`config.mk`:
```
export PLATFORM = asap7
export DESIGN_NAME = subleq_ctrl_flat
export DESIGN_NICKNAME = d
export VERILOG_FILES = /design/src/rtl/subleq_pkg.sv /design/src/rtl/subleq_if.sv /design/src/rtl/subleq_alu.sv /design/src/rtl/subleq_ctrl.sv /design/src/flat_wrapper.sv
export SDC_FILE = /design/constraint.sdc
export NUM_CORES = 1
export LEC_CHECK = 0
export ABC_AREA = 0
export BUFFER_PORTS_ARGS = -buffer_cell BUFx2_ASAP7_75t_R
export CAP_MARGIN = 20
export CELL_PAD_IN_SITES_DETAIL_PLACEMENT = 1
export CELL_PAD_IN_SITES_GLOBAL_PLACEMENT = 2
export CORE_ASPECT_RATIO = 1.25
export CORE_MARGIN = 3
export CORE_UTILIZATION = 31
export CORNER = BC
export DETAILED_ROUTE_END_ITERATION = 7
export PLACE_DENSITY = 0.82
export RECOVER_POWER = 100
export SLEW_MARGIN = 20
export SYNTH_ARGS = -nofsm -noshare
export SYNTH_HDL_FRONTEND = slang
export SYNTH_SLANG_ARGS = --single-unit
```
`constraint.sdc`:
```
# times in ps, capacitances in fF
create_clock -name CLK -period 270 [get_ports CLK]
set_clock_uncertainty 5 [all_clocks]
set_input_delay 40.5 -clock CLK [delete_from_list [all_inputs] [get_ports CLK]]
set_output_delay 40.5 -clock CLK [all_outputs]
set_load 10 [all_outputs]
```
`src/rtl/subleq_pkg.sv`:
```
// Shared definitions for the SUBLEQ sequencer: state encoding, instruction
// field positions and the default halt target.
package subleq_pkg;

    typedef enum logic [2:0] {
        ST_IDLE   = 3'd0,
        ST_FETCH  = 3'd1,
        ST_DECODE = 3'd2,
        ST_RD_A   = 3'd3,
        ST_RD_B   = 3'd4,
        ST_WRITE  = 3'd5,
        ST_HALT   = 3'd6
    } state_e;

    localparam int A_MSB = 23;
    localparam int A_LSB = 16;
    localparam int B_MSB = 15;
    localparam int B_LSB = 8;
    localparam int C_MSB = 7;
    localparam int C_LSB = 0;

    localparam logic [7:0] DEFAULT_HALT_ADDR = 8'hFF;

    typedef struct packed {
        logic [7:0] a;
        logic [7:0] b;
        logic [7:0] c;
    } instr_t;

endpackage

```
`src/rtl/subleq_if.sv`:
```
// Program ROM and data RAM bus seen by the sequencer; the controller is the
// only master of both memories.
interface subleq_if;

    logic [7:0]  rom_addr;
    logic [23:0] rom_data;
    logic [7:0]  mem_addr;
    logic [7:0]  mem_rdata;
    logic [7:0]  mem_wdata;
    logic        mem_we;

    modport master (
        output rom_addr,
        input  rom_data,
        output mem_addr,
        input  mem_rdata,
        output mem_wdata,
        output mem_we
    );

    modport slave (
        input  rom_addr,
        output rom_data,
        input  mem_addr,
        output mem_rdata,
        input  mem_wdata,
        input  mem_we
    );

endinterface

```
`src/rtl/subleq_alu.sv`:
```
// Combinational SUBLEQ arithmetic: wrapped difference mem[B]-mem[A] and the
// less-or-equal-to-zero branch condition taken from that wrapped result.
module subleq_alu (
    input  logic [7:0] op_a,
    input  logic [7:0] op_b,
    output logic [7:0] result,
    output logic       leq
);

    assign result = op_b - op_a;
    assign leq    = result[7] | (result == 8'h00);

endmodule

```
`src/rtl/subleq_ctrl.sv`:
```
// SUBLEQ instruction sequencer: fetch, read A and B, write back B-A, then
// branch or fall through; halts on a taken branch to HALT_ADDR.
module subleq_ctrl
    import subleq_pkg::*;
#(
    parameter logic [7:0] HALT_ADDR = DEFAULT_HALT_ADDR
) (
    input  logic            CLK,
    input  logic            RST_N,
    input  logic            run,
    input  logic            step,
    subleq_if.master        bus,
    output logic [7:0]      pc,
    output logic            busy,
    output logic            retire,
    output logic            halted
);

    state_e     state_q, state_d;
    logic [7:0] pc_q, pc_d;
    instr_t     ir_q, ir_d;
    logic [7:0] op_a_q, op_a_d;
    logic [7:0] op_b_q, op_b_d;

    logic [7:0] result;
    logic       leq;
    logic       write_en;

    subleq_alu u_alu (
        .op_a   (op_a_q),
        .op_b   (op_b_q),
        .result (result),
        .leq    (leq)
    );

    // NOTE: sequential state uses non-blocking assignments only; every
    // register, including the operand/instruction latches, is reset so the
    // buses come out of reset at known values.
    always_ff @(posedge CLK) begin
        if (!RST_N) begin
            state_q <= ST_IDLE;
            pc_q    <= 8'h00;
            ir_q    <= '0;
            op_a_q  <= 8'h00;
            op_b_q  <= 8'h00;
        end else begin
            state_q <= state_d;
            pc_q    <= pc_d;
            ir_q    <= ir_d;
            op_a_q  <= op_a_d;
            op_b_q  <= op_b_d;
        end
    end

    // NOTE: every signal written below gets a default first so no path
    // through the case statement can infer a latch.
    always_comb begin
        state_d      = state_q;
        pc_d         = pc_q;
        ir_d         = ir_q;
        op_a_d       = op_a_q;
        op_b_d       = op_b_q;
        bus.rom_addr = pc_q;
        bus.mem_addr = 8'h00;
        bus.mem_wdata = 8'h00;
        write_en     = 1'b0;
        retire       = 1'b0;

        unique case (state_q)
            ST_IDLE: begin
                if (run || step) state_d = ST_FETCH;
            end
            ST_FETCH: begin
                state_d = ST_DECODE;
            end
            ST_DECODE: begin
                ir_d         = instr_t'(bus.rom_data);
                bus.mem_addr = bus.rom_data[A_MSB:A_LSB];
                state_d      = ST_RD_A;
            end
            ST_RD_A: begin
                op_a_d       = bus.mem_rdata;
                bus.mem_addr = ir_q.b;
                state_d      = ST_RD_B;
            end
            ST_RD_B: begin
                op_b_d       = bus.mem_rdata;
                bus.mem_addr = ir_q.b;
                state_d      = ST_WRITE;
            end
            ST_WRITE: begin
                bus.mem_addr  = ir_q.b;
                bus.mem_wdata = result;
                write_en      = 1'b1;
                retire        = 1'b1;
                pc_d          = leq ? ir_q.c : pc_q + 8'd1;
                if (leq && (ir_q.c == HALT_ADDR)) state_d = ST_HALT;
                else if (run)                      state_d = ST_FETCH;
                else                               state_d = ST_IDLE;
            end
            ST_HALT: begin
                state_d = ST_HALT;
            end
            default: begin
                state_d = ST_IDLE;
            end
        endcase

        // A reset landing on the WRITE edge abandons the instruction, so
        // the RAM must not see the write either.
        bus.mem_we = write_en & RST_N;
    end

    assign pc     = pc_q;
    assign busy   = (state_q != ST_IDLE) && (state_q != ST_HALT);
    assign halted = (state_q == ST_HALT);

endmodule

```
`src/flat_wrapper.sv`:
```
// flat-port wrapper written by rule: the top's interface ports become plain ports
module subleq_ctrl_flat import subleq_pkg::*;
#(
    parameter logic [7:0] HALT_ADDR = DEFAULT_HALT_ADDR
)
  (CLK, RST_N, run, step, pc, busy, retire, halted, bus_rom_addr, bus_rom_data, bus_mem_addr, bus_mem_rdata, bus_mem_wdata, bus_mem_we);
  subleq_if bus_i ();
  input  logic CLK;
  input  logic RST_N;
  input  logic run;
  input  logic step;
  output logic [7:0] pc;
  output logic busy;
  output logic retire;
  output logic halted;
  output wire logic [$bits(bus_i.rom_addr)-1:0] bus_rom_addr;
  input wire logic [$bits(bus_i.rom_data)-1:0] bus_rom_data;
  output wire logic [$bits(bus_i.mem_addr)-1:0] bus_mem_addr;
  input wire logic [$bits(bus_i.mem_rdata)-1:0] bus_mem_rdata;
  output wire logic [$bits(bus_i.mem_wdata)-1:0] bus_mem_wdata;
  output wire logic [$bits(bus_i.mem_we)-1:0] bus_mem_we;
  assign bus_rom_addr = bus_i.rom_addr;
  assign bus_i.rom_data = bus_rom_data;
  assign bus_mem_addr = bus_i.mem_addr;
  assign bus_i.mem_rdata = bus_mem_rdata;
  assign bus_mem_wdata = bus_i.mem_wdata;
  assign bus_mem_we = bus_i.mem_we;
  subleq_ctrl #(.HALT_ADDR(HALT_ADDR)) u_core (.CLK(CLK), .RST_N(RST_N), .run(run), .step(step), .bus(bus_i), .pc(pc), .busy(busy), .retire(retire), .halted(halted));
endmodule
```
`asap7_excerpts/config.mk`:
```
# Some lines of asap7/config.mk
# A value set with ?= is a default, which the design's own settings replace.
export DONT_USE_CELLS          = *x1p*_ASAP7* *xp*_ASAP7*
export DONT_USE_CELLS          += SDF* ICG*
export IO_PLACER_H             ?= M4
export IO_PLACER_V             ?= M5
export PLACE_DENSITY ?= 0.60
export MIN_ROUTING_LAYER       ?= M2
export MIN_CLK_ROUTING_LAYER   ?= M4
export MAX_ROUTING_LAYER       ?= M7
```
`asap7_excerpts/tech.lef`:
```
# Some lines of asap7/lef/asap7_tech_1x_201209.lef
LAYER M2
  TYPE ROUTING ;
  DIRECTION HORIZONTAL ;
  WIDTH 0.018 ;
  PITCH 0.045 0.036 ;
END M2
LAYER M3
  TYPE ROUTING ;
  DIRECTION VERTICAL ;
  PITCH 0.036 ;
  WIDTH 0.018 ;
END M3
LAYER M4
  TYPE ROUTING ;
  DIRECTION HORIZONTAL ;
  PITCH 0.048 ;
  WIDTH 0.024 ;
END M4
LAYER M5
  TYPE ROUTING ;
  DIRECTION VERTICAL ;
  PITCH 0.048 ;
  WIDTH 0.024 ;
END M5
LAYER M6
  TYPE ROUTING ;
  DIRECTION HORIZONTAL ;
  PITCH 0.064 ;
  WIDTH 0.032 ;
END M6
LAYER M7
  TYPE ROUTING ;
  DIRECTION VERTICAL ;
  PITCH 0.064 ;
  WIDTH 0.032 ;
  TYPE ROUTING ;
  DIRECTION VERTICAL ;
END M7
# Some lines of asap7/lef/asap7sc7p5t_28_R_1x_220121a.lef
SITE asap7sc7p5t
  CLASS CORE ;
  SIZE 0.054 BY 0.270 ;
END asap7sc7p5t
```
`asap7_excerpts/setRC.tcl`:
```
# Some lines of asap7/setRC.tcl
# Resistance in kohm and capacitance in fF, per um of wire. Final timing uses extracted values instead.
set_layer_rc -layer M2 -resistance 4.62311E-02 -capacitance 1.84542E-01
set_layer_rc -layer M3 -resistance 3.63251E-02 -capacitance 1.53955E-01
set_layer_rc -layer M4 -resistance 2.03083E-02 -capacitance 1.89434E-01
set_layer_rc -layer M5 -resistance 1.93005E-02 -capacitance 1.71593E-01
set_layer_rc -layer M6 -resistance 1.18619E-02 -capacitance 1.76146E-01
set_layer_rc -layer M7 -resistance 1.25311E-02 -capacitance 1.47030E-01
set_wire_rc -signal -resistance 3.23151E-02 -capacitance 1.73323E-01
set_wire_rc -clock -resistance 5.13971E-02 -capacitance 1.44549E-01
```
`asap7_excerpts/cells.lib`:
```
/* Excerpt of the cell library that the flow read, with its values unchanged. It holds, for a
   selection of cell families, the type with the most total area after synthesis. Some cells of the
   worst setup path after layout are included. Delay tables are given for some arcs of that path. Of
   an arc's conditions, only those that set its delay on the path are kept. The other tables are
   samples, cut to their first index points. Units and nominal conditions, the same in each file,
   are given once. Other cells, attributes and tables are omitted. */
/* asap7/lib/NLDM/asap7sc7p5t_INVBUF_RVT_FF_nldm_220122.lib.gz */
library (asap7sc7p5t_INVBUF_RVT_FF_nldm_211120) {
  delay_model : table_lookup;
  capacitive_load_unit (1,ff);
  leakage_power_unit : "1pW";
  time_unit : "1ps";
  voltage_unit : "1V";
  nom_temperature : 0;
  nom_voltage : 0.77;
  operating_conditions (PVT_0P77V_0C) {
    process : 1;
    temperature : 0;
    voltage : 0.77;
  }
  lu_table_template (delay_template_7x7_x1) {
    variable_1 : input_net_transition;
    variable_2 : total_output_net_capacitance;
  }
  cell (BUFx12f_ASAP7_75t_R) {
    area : 0.26244;
    pin (Y) {
      direction : output;
      function : "A";
      timing () {
        related_pin : "A";
        timing_sense : positive_unate;
        timing_type : combinational;
        cell_fall (delay_template_7x7_x1) {
          index_1 ("5, 10, 20, 40, 80, 160, 320");
          index_2 ("5.76, 11.52, 23.04, 46.08, 92.16, 184.32, 368.64");
          values ( \
            "12.252, 13.9989, 16.9135, 22.1278, 31.9075, 51.2091, 89.6831", \
            "13.8548, 15.603, 18.5397, 23.7199, 33.5404, 52.8436, 91.3182", \
            "16.8647, 18.6264, 21.5805, 26.7748, 36.5894, 55.8234, 94.3049", \
            "21.2243, 23.0763, 26.1282, 31.413, 41.3017, 60.529, 99.0054", \
            "27.3667, 29.3252, 32.5475, 37.9913, 47.9343, 67.343, 105.668", \
            "35.987, 38.1467, 41.6004, 47.2449, 57.2506, 76.5994, 115.15", \
            "48.4865, 50.9096, 54.6943, 60.816, 71.0482, 90.4158, 128.824" \
          );
        }
      }
    }
    pin (A) {
      direction : input;
      capacitance : 2.60175;
      rise_capacitance : 2.60175;
      fall_capacitance : 2.59691;
    }
  }
}
/* asap7/lib/NLDM/asap7sc7p5t_OA_RVT_FF_nldm_211120.lib.gz */
library (asap7sc7p5t_OA_RVT_FF_nldm_211120) {
  power_lut_template (power_template_7x7_x1) {
    variable_1 : input_transition_time;
    variable_2 : total_output_net_capacitance;
  }
  cell (OA211x2_ASAP7_75t_R) {
    area : 0.11664;
    leakage_power () {
      value : 109.87;
    }
    pin (Y) {
      direction : output;
      function : "(A1 * B * C) + (A2 * B * C)";
      internal_power () {
        related_pin : "C";
        when : "(!A1 * A2 * B)";
        rise_power (power_template_7x7_x1) {
          index_1 ("5, 10");
          index_2 ("1.44, 2.88");
          values ( \
            "0.241871, 0.248194", \
            "0.239628, 0.245737" \
          );
        }
      }
    }
    pin (A1) {
      direction : input;
      capacitance : 0.541166;
      rise_capacitance : 0.536639;
      fall_capacitance : 0.541166;
    }
    pin (A2) {
      direction : input;
      capacitance : 0.570419;
      rise_capacitance : 0.570067;
      fall_capacitance : 0.570419;
    }
    pin (B) {
      direction : input;
      capacitance : 0.437017;
      rise_capacitance : 0.437017;
      fall_capacitance : 0.430291;
    }
    pin (C) {
      direction : input;
      capacitance : 0.447261;
      rise_capacitance : 0.447261;
      fall_capacitance : 0.439142;
    }
  }
}
/* asap7/lib/NLDM/asap7sc7p5t_SIMPLE_RVT_FF_nldm_211120.lib.gz */
library (asap7sc7p5t_SIMPLE_RVT_FF_nldm_250407) {
  lu_table_template (delay_template_7x7) {
    variable_1 : input_net_transition;
    variable_2 : total_output_net_capacitance;
  }
  cell (AND2x2_ASAP7_75t_R) {
    area : 0.08748;
    pin (Y) {
      direction : output;
      function : "(A * B)";
      timing () {
        related_pin : "A";
        timing_sense : positive_unate;
        timing_type : combinational;
        cell_rise (delay_template_7x7) {
          index_1 ("5, 10, 20, 40, 80, 160, 320");
          index_2 ("1.44, 2.88, 5.76, 11.52, 23.04, 46.08, 92.16");
          values ( \
            "14.6598, 17.17, 21.5001, 29.4075, 44.7369, 75.1888, 135.979", \
            "15.6383, 18.1461, 22.4705, 30.3905, 45.7243, 76.1816, 136.974", \
            "17.3846, 19.9057, 24.2429, 32.1739, 47.51, 77.9639, 138.773", \
            "19.8962, 22.4671, 26.8813, 34.9042, 50.2666, 80.7151, 141.524", \
            "23.2849, 25.939, 30.4172, 38.4643, 53.8928, 84.4278, 145.21", \
            "27.1954, 30.0272, 34.6335, 42.7842, 58.2199, 88.7112, 149.591", \
            "30.6448, 33.8535, 38.8418, 47.1981, 62.8445, 93.355, 154.276" \
          );
        }
      }
    }
    pin (A) {
      direction : input;
      capacitance : 0.565527;
      rise_capacitance : 0.565527;
      fall_capacitance : 0.554236;
    }
    pin (B) {
      direction : input;
      capacitance : 0.577011;
      rise_capacitance : 0.576139;
      fall_capacitance : 0.577011;
    }
  }
  cell (MAJx2_ASAP7_75t_R) {
    area : 0.13122;
    pin (Y) {
      direction : output;
      function : "(A * B) + (A * C) + (B * C)";
      timing () {
        related_pin : "C";
        timing_sense : positive_unate;
        timing_type : combinational;
        when : "(!A * B)";
        cell_fall (delay_template_7x7) {
          index_1 ("5, 10, 20, 40, 80, 160, 320");
          index_2 ("1.44, 2.88, 5.76, 11.52, 23.04, 46.08, 92.16");
          values ( \
            "19.4787, 22.0238, 26.22, 33.548, 47.25, 74.1126, 127.639", \
            "20.8327, 23.3755, 27.5774, 34.9111, 48.6112, 75.4806, 129.027", \
            "23.2751, 25.8125, 30.0167, 37.3536, 51.0621, 77.9285, 131.46", \
            "27.2151, 29.8201, 34.1, 41.498, 55.2253, 82.0925, 135.631", \
            "32.8908, 35.6421, 40.0452, 47.5941, 61.4261, 88.3516, 141.877", \
            "41.1653, 44.1324, 48.7748, 56.5461, 70.5465, 97.4658, 151.056", \
            "53.8078, 57.1327, 62.2559, 70.4565, 84.713, 111.675, 165.274" \
          );
        }
      }
    }
    pin (A) {
      direction : input;
      capacitance : 0.660089;
      rise_capacitance : 0.660089;
      fall_capacitance : 0.659783;
    }
    pin (B) {
      direction : input;
      capacitance : 1.2507;
      rise_capacitance : 1.23965;
      fall_capacitance : 1.2507;
    }
    pin (C) {
      direction : input;
      capacitance : 1.07706;
      rise_capacitance : 1.07451;
      fall_capacitance : 1.07706;
    }
  }
  cell (NAND2x1_ASAP7_75t_R) {
    area : 0.08748;
    cell_leakage_power : 73.0228;
    leakage_power () {
      value : 73.0228;
    }
    pin (Y) {
      direction : output;
      function : "(!A) + (!B)";
    }
    pin (A) {
      direction : input;
      capacitance : 1.07898;
      rise_capacitance : 1.07898;
      fall_capacitance : 1.04531;
    }
    pin (B) {
      direction : input;
      capacitance : 1.08055;
      rise_capacitance : 1.07894;
      fall_capacitance : 1.08055;
    }
  }
}
/* asap7/lib/NLDM/asap7sc7p5t_SEQ_RVT_FF_nldm_220123.lib */
library (asap7sc7p5t_SEQ_RVT_FF_nldm_220123) {
  power_lut_template (passive_power_template_7x1) {
    variable_1 : input_transition_time;
  }
  cell (DFFHQNx1_ASAP7_75t_R) {
    area : 0.2916;
    leakage_power () {
      value : 150.698;
    }
    pin (QN) {
      direction : output;
      function : "IQN";
    }
    pin (CLK) {
      direction : input;
      capacitance : 0.52201;
      rise_capacitance : 0.517449;
      fall_capacitance : 0.52201;
      internal_power () {
        when : "(!D * !QN)";
        fall_power (passive_power_template_7x1) {
          index_1 ("5, 10, 20");
          values ( \
            "0.729938, 0.724046, 0.718802" \
          );
        }
      }
    }
    pin (D) {
      direction : input;
      capacitance : 0.62135;
      rise_capacitance : 0.62135;
      fall_capacitance : 0.619256;
    }
    ff (IQN,IQNN) {
      clocked_on : "CLK";
      next_state : "!D";
    }
  }
}
```
# Use of the excerpt's cells after synthesis
# synth_cell_usage
cell,n,total_area_um2
DFFHQNx1,43,12.539
OA211x2,41,4.782
NAND2x1,46,4.024
AND2x2,12,1.050
MAJx2,3,0.394
types not in the excerpt (28),155,15.032
all cells,300,37.821

# Slew, load and delay along the final worst setup path
# With extracted wires. A load is pins plus wire; the timer also models wire resistance, so a delay can differ from the table's value at that load.
# layout_launch
path_type,register to output
launch_clock_arrival_ps,41.8
# layout_arcs
cell,arc,edge_in_out,wire_delay_in_ps,in_slew_ps,output_load_fF,cell_delay_ps
DFFHQNx1,CLK -> QN,rise -> fall,0.0,17.6,1.49,39.6
INVx1,A -> Y,fall -> rise,0.1,17.6,1.17,9.8
AND2x2,A -> Y,rise -> rise,0.1,11.8,2.33,17.4
FAx1,B -> CON,rise -> fall,0.2,11.2,2.00,19.2
MAJx2,C -> Y,fall -> fall,0.2,30.5,1.55,25.5
AO221x1,B1 -> Y,fall -> fall,0.1,10.0,1.43,22.6
NAND2x1,B -> Y,fall -> rise,0.3,12.5,1.12,9.6
XNOR2x2,B -> Y,rise -> fall,0.1,13.5,2.07,27.5
AND2x4,B -> Y,fall -> fall,0.1,10.3,2.78,15.0
BUFx12f,A -> Y,fall -> fall,0.2,7.4,10.67,13.6
# layout_capture
t_arrival_ps,244.9
t_required_ps,224.5
setup_slack_ps,-20.4

==> impl_results.md <==
* Status: complete, but fails checks
* Violated checks: negative setup slack
* Synth cell types at 33
* Final setup margin at -20.4 ps
* Cell family with the largest share of critical-path delay: adder cells
* Async SR Flop Fraction at 0%
* Syn-to-layout area delta at 27.7%
* Reg-to-reg slack, setup at 0.07 ps
* CTS Sinks at 43
* CTS Buf Count at 5
* Routability Congestion at 0.538
* Ports at 72
* Hold EP: u_core.ir_q[14]$_SDFFE_PN0P_
* CORE AREA at 117 um2
* Non-Filler Instances at 471
* Relative slew slack at 66.3%
* Final hold violations at 0
* DP HPWL at 818 um
* Maxcap violations at 0
* Die height at 18.3 um
* Routed Antenna Nets at 0
* Die W at 15.9 um
* Yosys reg bits at 43
* Required time worst endpoint at 225 ps
* Synth Warn # at 1
* Vias in the first global route at 2,932
* Worst skew pair latency at 43 ps
* Clk pin slew, worst setup/hold paths at 19 ps
* Crit path DAT at 245 ps
* DR vias at 2,995
* Total Wirelength at 1010 um
* Prevailing post-synth register cell: DFFHQNx1
* Crit path from: u_core.op_a_q[0]$_SDFFE_PN0P_
* DRC violations left at 0
* Diode count at 0
* Finished Core Util at 41.4%
* First-pass GRT wire length at 1530 um
* DR iter-0 viols at 79
* Capturing point of the worst reg2reg path: u_core.bus.rom_addr[5]$_SDFFE_PN0P_
* Synth Instances at 300
* Proportion of layout cells with a drive suffix above 1 at 55.4%
* Highest clock rate at 3.44 GHz
* Final min period at 290 ps
* Fin Setup TNS at -42.0 ps
* Crit Path Class: register to output pin
* Clk root buf: BUFx4
* Pwr Density at 15,200 nW/um2
* Placement Rows at 44
* Placed cell area at 45.2 um2
* Via/cell ratio at 6.36
* Clock buffer depth at 2
* Syn Area/Cell at 0.126 um2
* Crit end category: output pin
* Placed cells at 451
* M4 Use GR at 3.79%
* Worst Hold Depth at 2
* CP Cell Sequence: INVx1 -> AND2x2 -> FAx1 -> MAJx2 -> AO221x1 -> NAND2x1 -> XNOR2x2 -> AND2x4 -> BUFx12f
* Min-delay worst type: primary input to register
* Overall global routing resource usage at 4.12%
* Syn_nets at 337
* Port bufs at 71
* P_leak at 0.0341 uW
* Syn Std Cell Area at 37.8 um2
* Crit path largest cell delay at 40 ps
* Worst R2R Path Depth at 11
* CTS tree: done
* Critical Path Start Type: register
* Final period util at 108%
* Congestion Overflow GR at 0
* RSZ-0062 raised after global routing: true
* Worst path slowest cell: DFFHQNx1
* # hold bufs at CTS at 0
* Peak VDD IR at 0.00357 V
* DRT Pass-1 Iters at 4
* M2 usage in global routing at 7.13%
* Hold path start: bus_rom_data[14]
* R2R Path Start: u_core.op_a_q[0]$_SDFFE_PN0P_
* Worst-margin pin slew at 108 ps
* H-tree levels at 2
* CP bufs+invs at 2
* Crit Path Max Fanout at 2
* Largest net degree at the start of global routing at 33
* Busiest grt layer: M3
* Post-route cell area at 48.3 um2
* Slew Limit Fails at 0
* Layout Nets at 419
* GR Util M3 at 7.74%
* Wire length per cell at 2.15 um
* Initial core utilization at 32.4%
* Sequential element share of the synthesized area at 33.2%
* Full die area at 291 um2
* Setup violators final at 4
==> area by class of cell <==
cell class | instances | area, um2
timing repair buffer | 99 | 8.15
clock buffer | 8 | 1.21
sequential | 43 | 12.6
fill | 773 | 68.5
inverter | 33 | 1.50
tap | 88 | 2.57
multi-input combinational | 200 | 22.3
==> logic make-up (layout without fill, tap and decap cells) <==
group | Yosys count | in the layout | share of synthesized area [%]
AO/OA/AOI/OAI | 90 | 91 | 28.7
XOR/XNOR | 15 | 15 | 6.40
adder cells (fa/ha/maj) | 4 | 4 | 1.58
buffers and inverters | 58 | 140 | 8.94
flip-flops | 43 | 43 | 33.2
AND/OR/NAND/NOR | 90 | 90 | 21.2
==> repair_timing <==
action | CTS | global route
endpoints found under the hold margin | 0 | 0
setup buffers | 4 | 7
pin swaps | 11 | 6
resized for setup | 19 | 6
setup endpoints to repair | 5 | 16
gates cloned | 0 | 1
==> per-stage QoR <==
stage          power (uW)  worst slack (ps)  hold slack [ps]
2_1_floorplan         448              1.69             37.8
3_3_place_gp          486              7.73             40.0
3_5_place_dp          487              2.86             41.1
4_1_cts               696             -24.3             9.51
5_1_grt               753             -29.0             8.39
6_report              732             -20.4             10.5
==> layer usage <==
layer | part of all wire, % | routed length, um | vias up
M2 | 33 | 335 | 1597
M4 | 16 | 167 | 38
M1 | - | - | 1206
M7 | 0 | 0 | -
M3 | 45 | 454 | 154
M5 | 5.4 | 55 | 0
M6 | 0 | 0 | 0
==> Yosys cell counts (3+ instances only) <==
library cell | instances | share of area [%]
INVx1 | 32 | 3.7
OA211x2 | 41 | 13
DFFHQNx1 | 43 | 33
AOI21x1 | 3 | 0.93
AND2x2 | 12 | 2.8
OR3x1 | 9 | 2.1
NOR2x1 | 7 | 1.6
MAJx2 | 3 | 1.0
AO22x1 | 4 | 1.4
AO32x1 | 9 | 2.8
OAI21x1 | 3 | 0.93
AND3x1 | 3 | 0.69
AOI22x1 | 3 | 1.2
XOR2x2 | 3 | 1.3
AO21x1 | 3 | 0.69
NAND2x1 | 46 | 11
OA21x2 | 13 | 3.5
XNOR2x2 | 11 | 4.7
OR2x2 | 6 | 1.4
OA22x2 | 6 | 2.3
BUFx2 | 23 | 4.4
==> cell usage in the layout (no fill, tap or decap), types with 2 or more instances in the layout <==
cell / synthesis / final
BUFx2: 23 / 67
AOI21x1: 3 / 3
OA31x2: 2 / 3
DFFHQNx1: 43 / 42
NAND2x2: 0 / 2
NOR2x1: 7 / 7
BUFx3: 1 / 26
BUFx4: 0 / 5
OR2x2: 6 / 6
AO21x1: 3 / 3
AO22x1: 4 / 4
OA22x2: 6 / 6
XOR2x2: 3 / 3
OR5x1: 2 / 2
OR4x1: 2 / 2
INVx1: 32 / 30
AND3x1: 3 / 3
AND4x1: 2 / 2
XNOR2x2: 11 / 11
OA21x2: 13 / 13
OA211x2: 41 / 41
AOI22x1: 3 / 3
NAND2x1: 46 / 44
OR3x1: 9 / 8
INVx2: 0 / 2
MAJx2: 3 / 3
BUFx6f: 1 / 5
OAI21x1: 3 / 3
AO221x1: 2 / 2
AO32x1: 9 / 9
AND2x2: 12 / 11
BUFx12: 0 / 3
==> report_power, final <==
| part | internal (uW) | leakage, uW | switching [uW] | total (uW) |
|---|---|---|---|---|
| clock | 119 | 0.00107 | 80.8 | 200 |
| combinational | 128 | 0.0259 | 127 | 255 |
| sequential | 262 | 0.00710 | 14.5 | 277 |
==> flip-flops by register name, indices dropped and copies added, names as in the netlist <==
register and count:
u_core.bus.rom_addr 8, u_core.ir_q 16, u_core.op_a_q 8, u_core.op_b_q 8, u_core.state_q 3
==> worst max path at each step <==
| stage | endpoint | cells after the start | slack [ps] |
|---|---|---|---|
| final | bus_mem_wdata[6] | 9 | -20 |
| after global routing | bus_mem_wdata[6] | 9 | -29 |
| after CTS | bus_mem_wdata[6] | 9 | -24 |
| after detailed placement | u_core.bus.rom_addr[6]$_SDFFE_PN0P_ | 10 | 3 |
| after global placement | u_core.bus.rom_addr[6]$_SDFFE_PN0P_ | 10 | 8 |
| after floorplan | bus_mem_wdata[1] | 7 | 2 |
No activity file was read; power rests on OpenSTA's default activity.
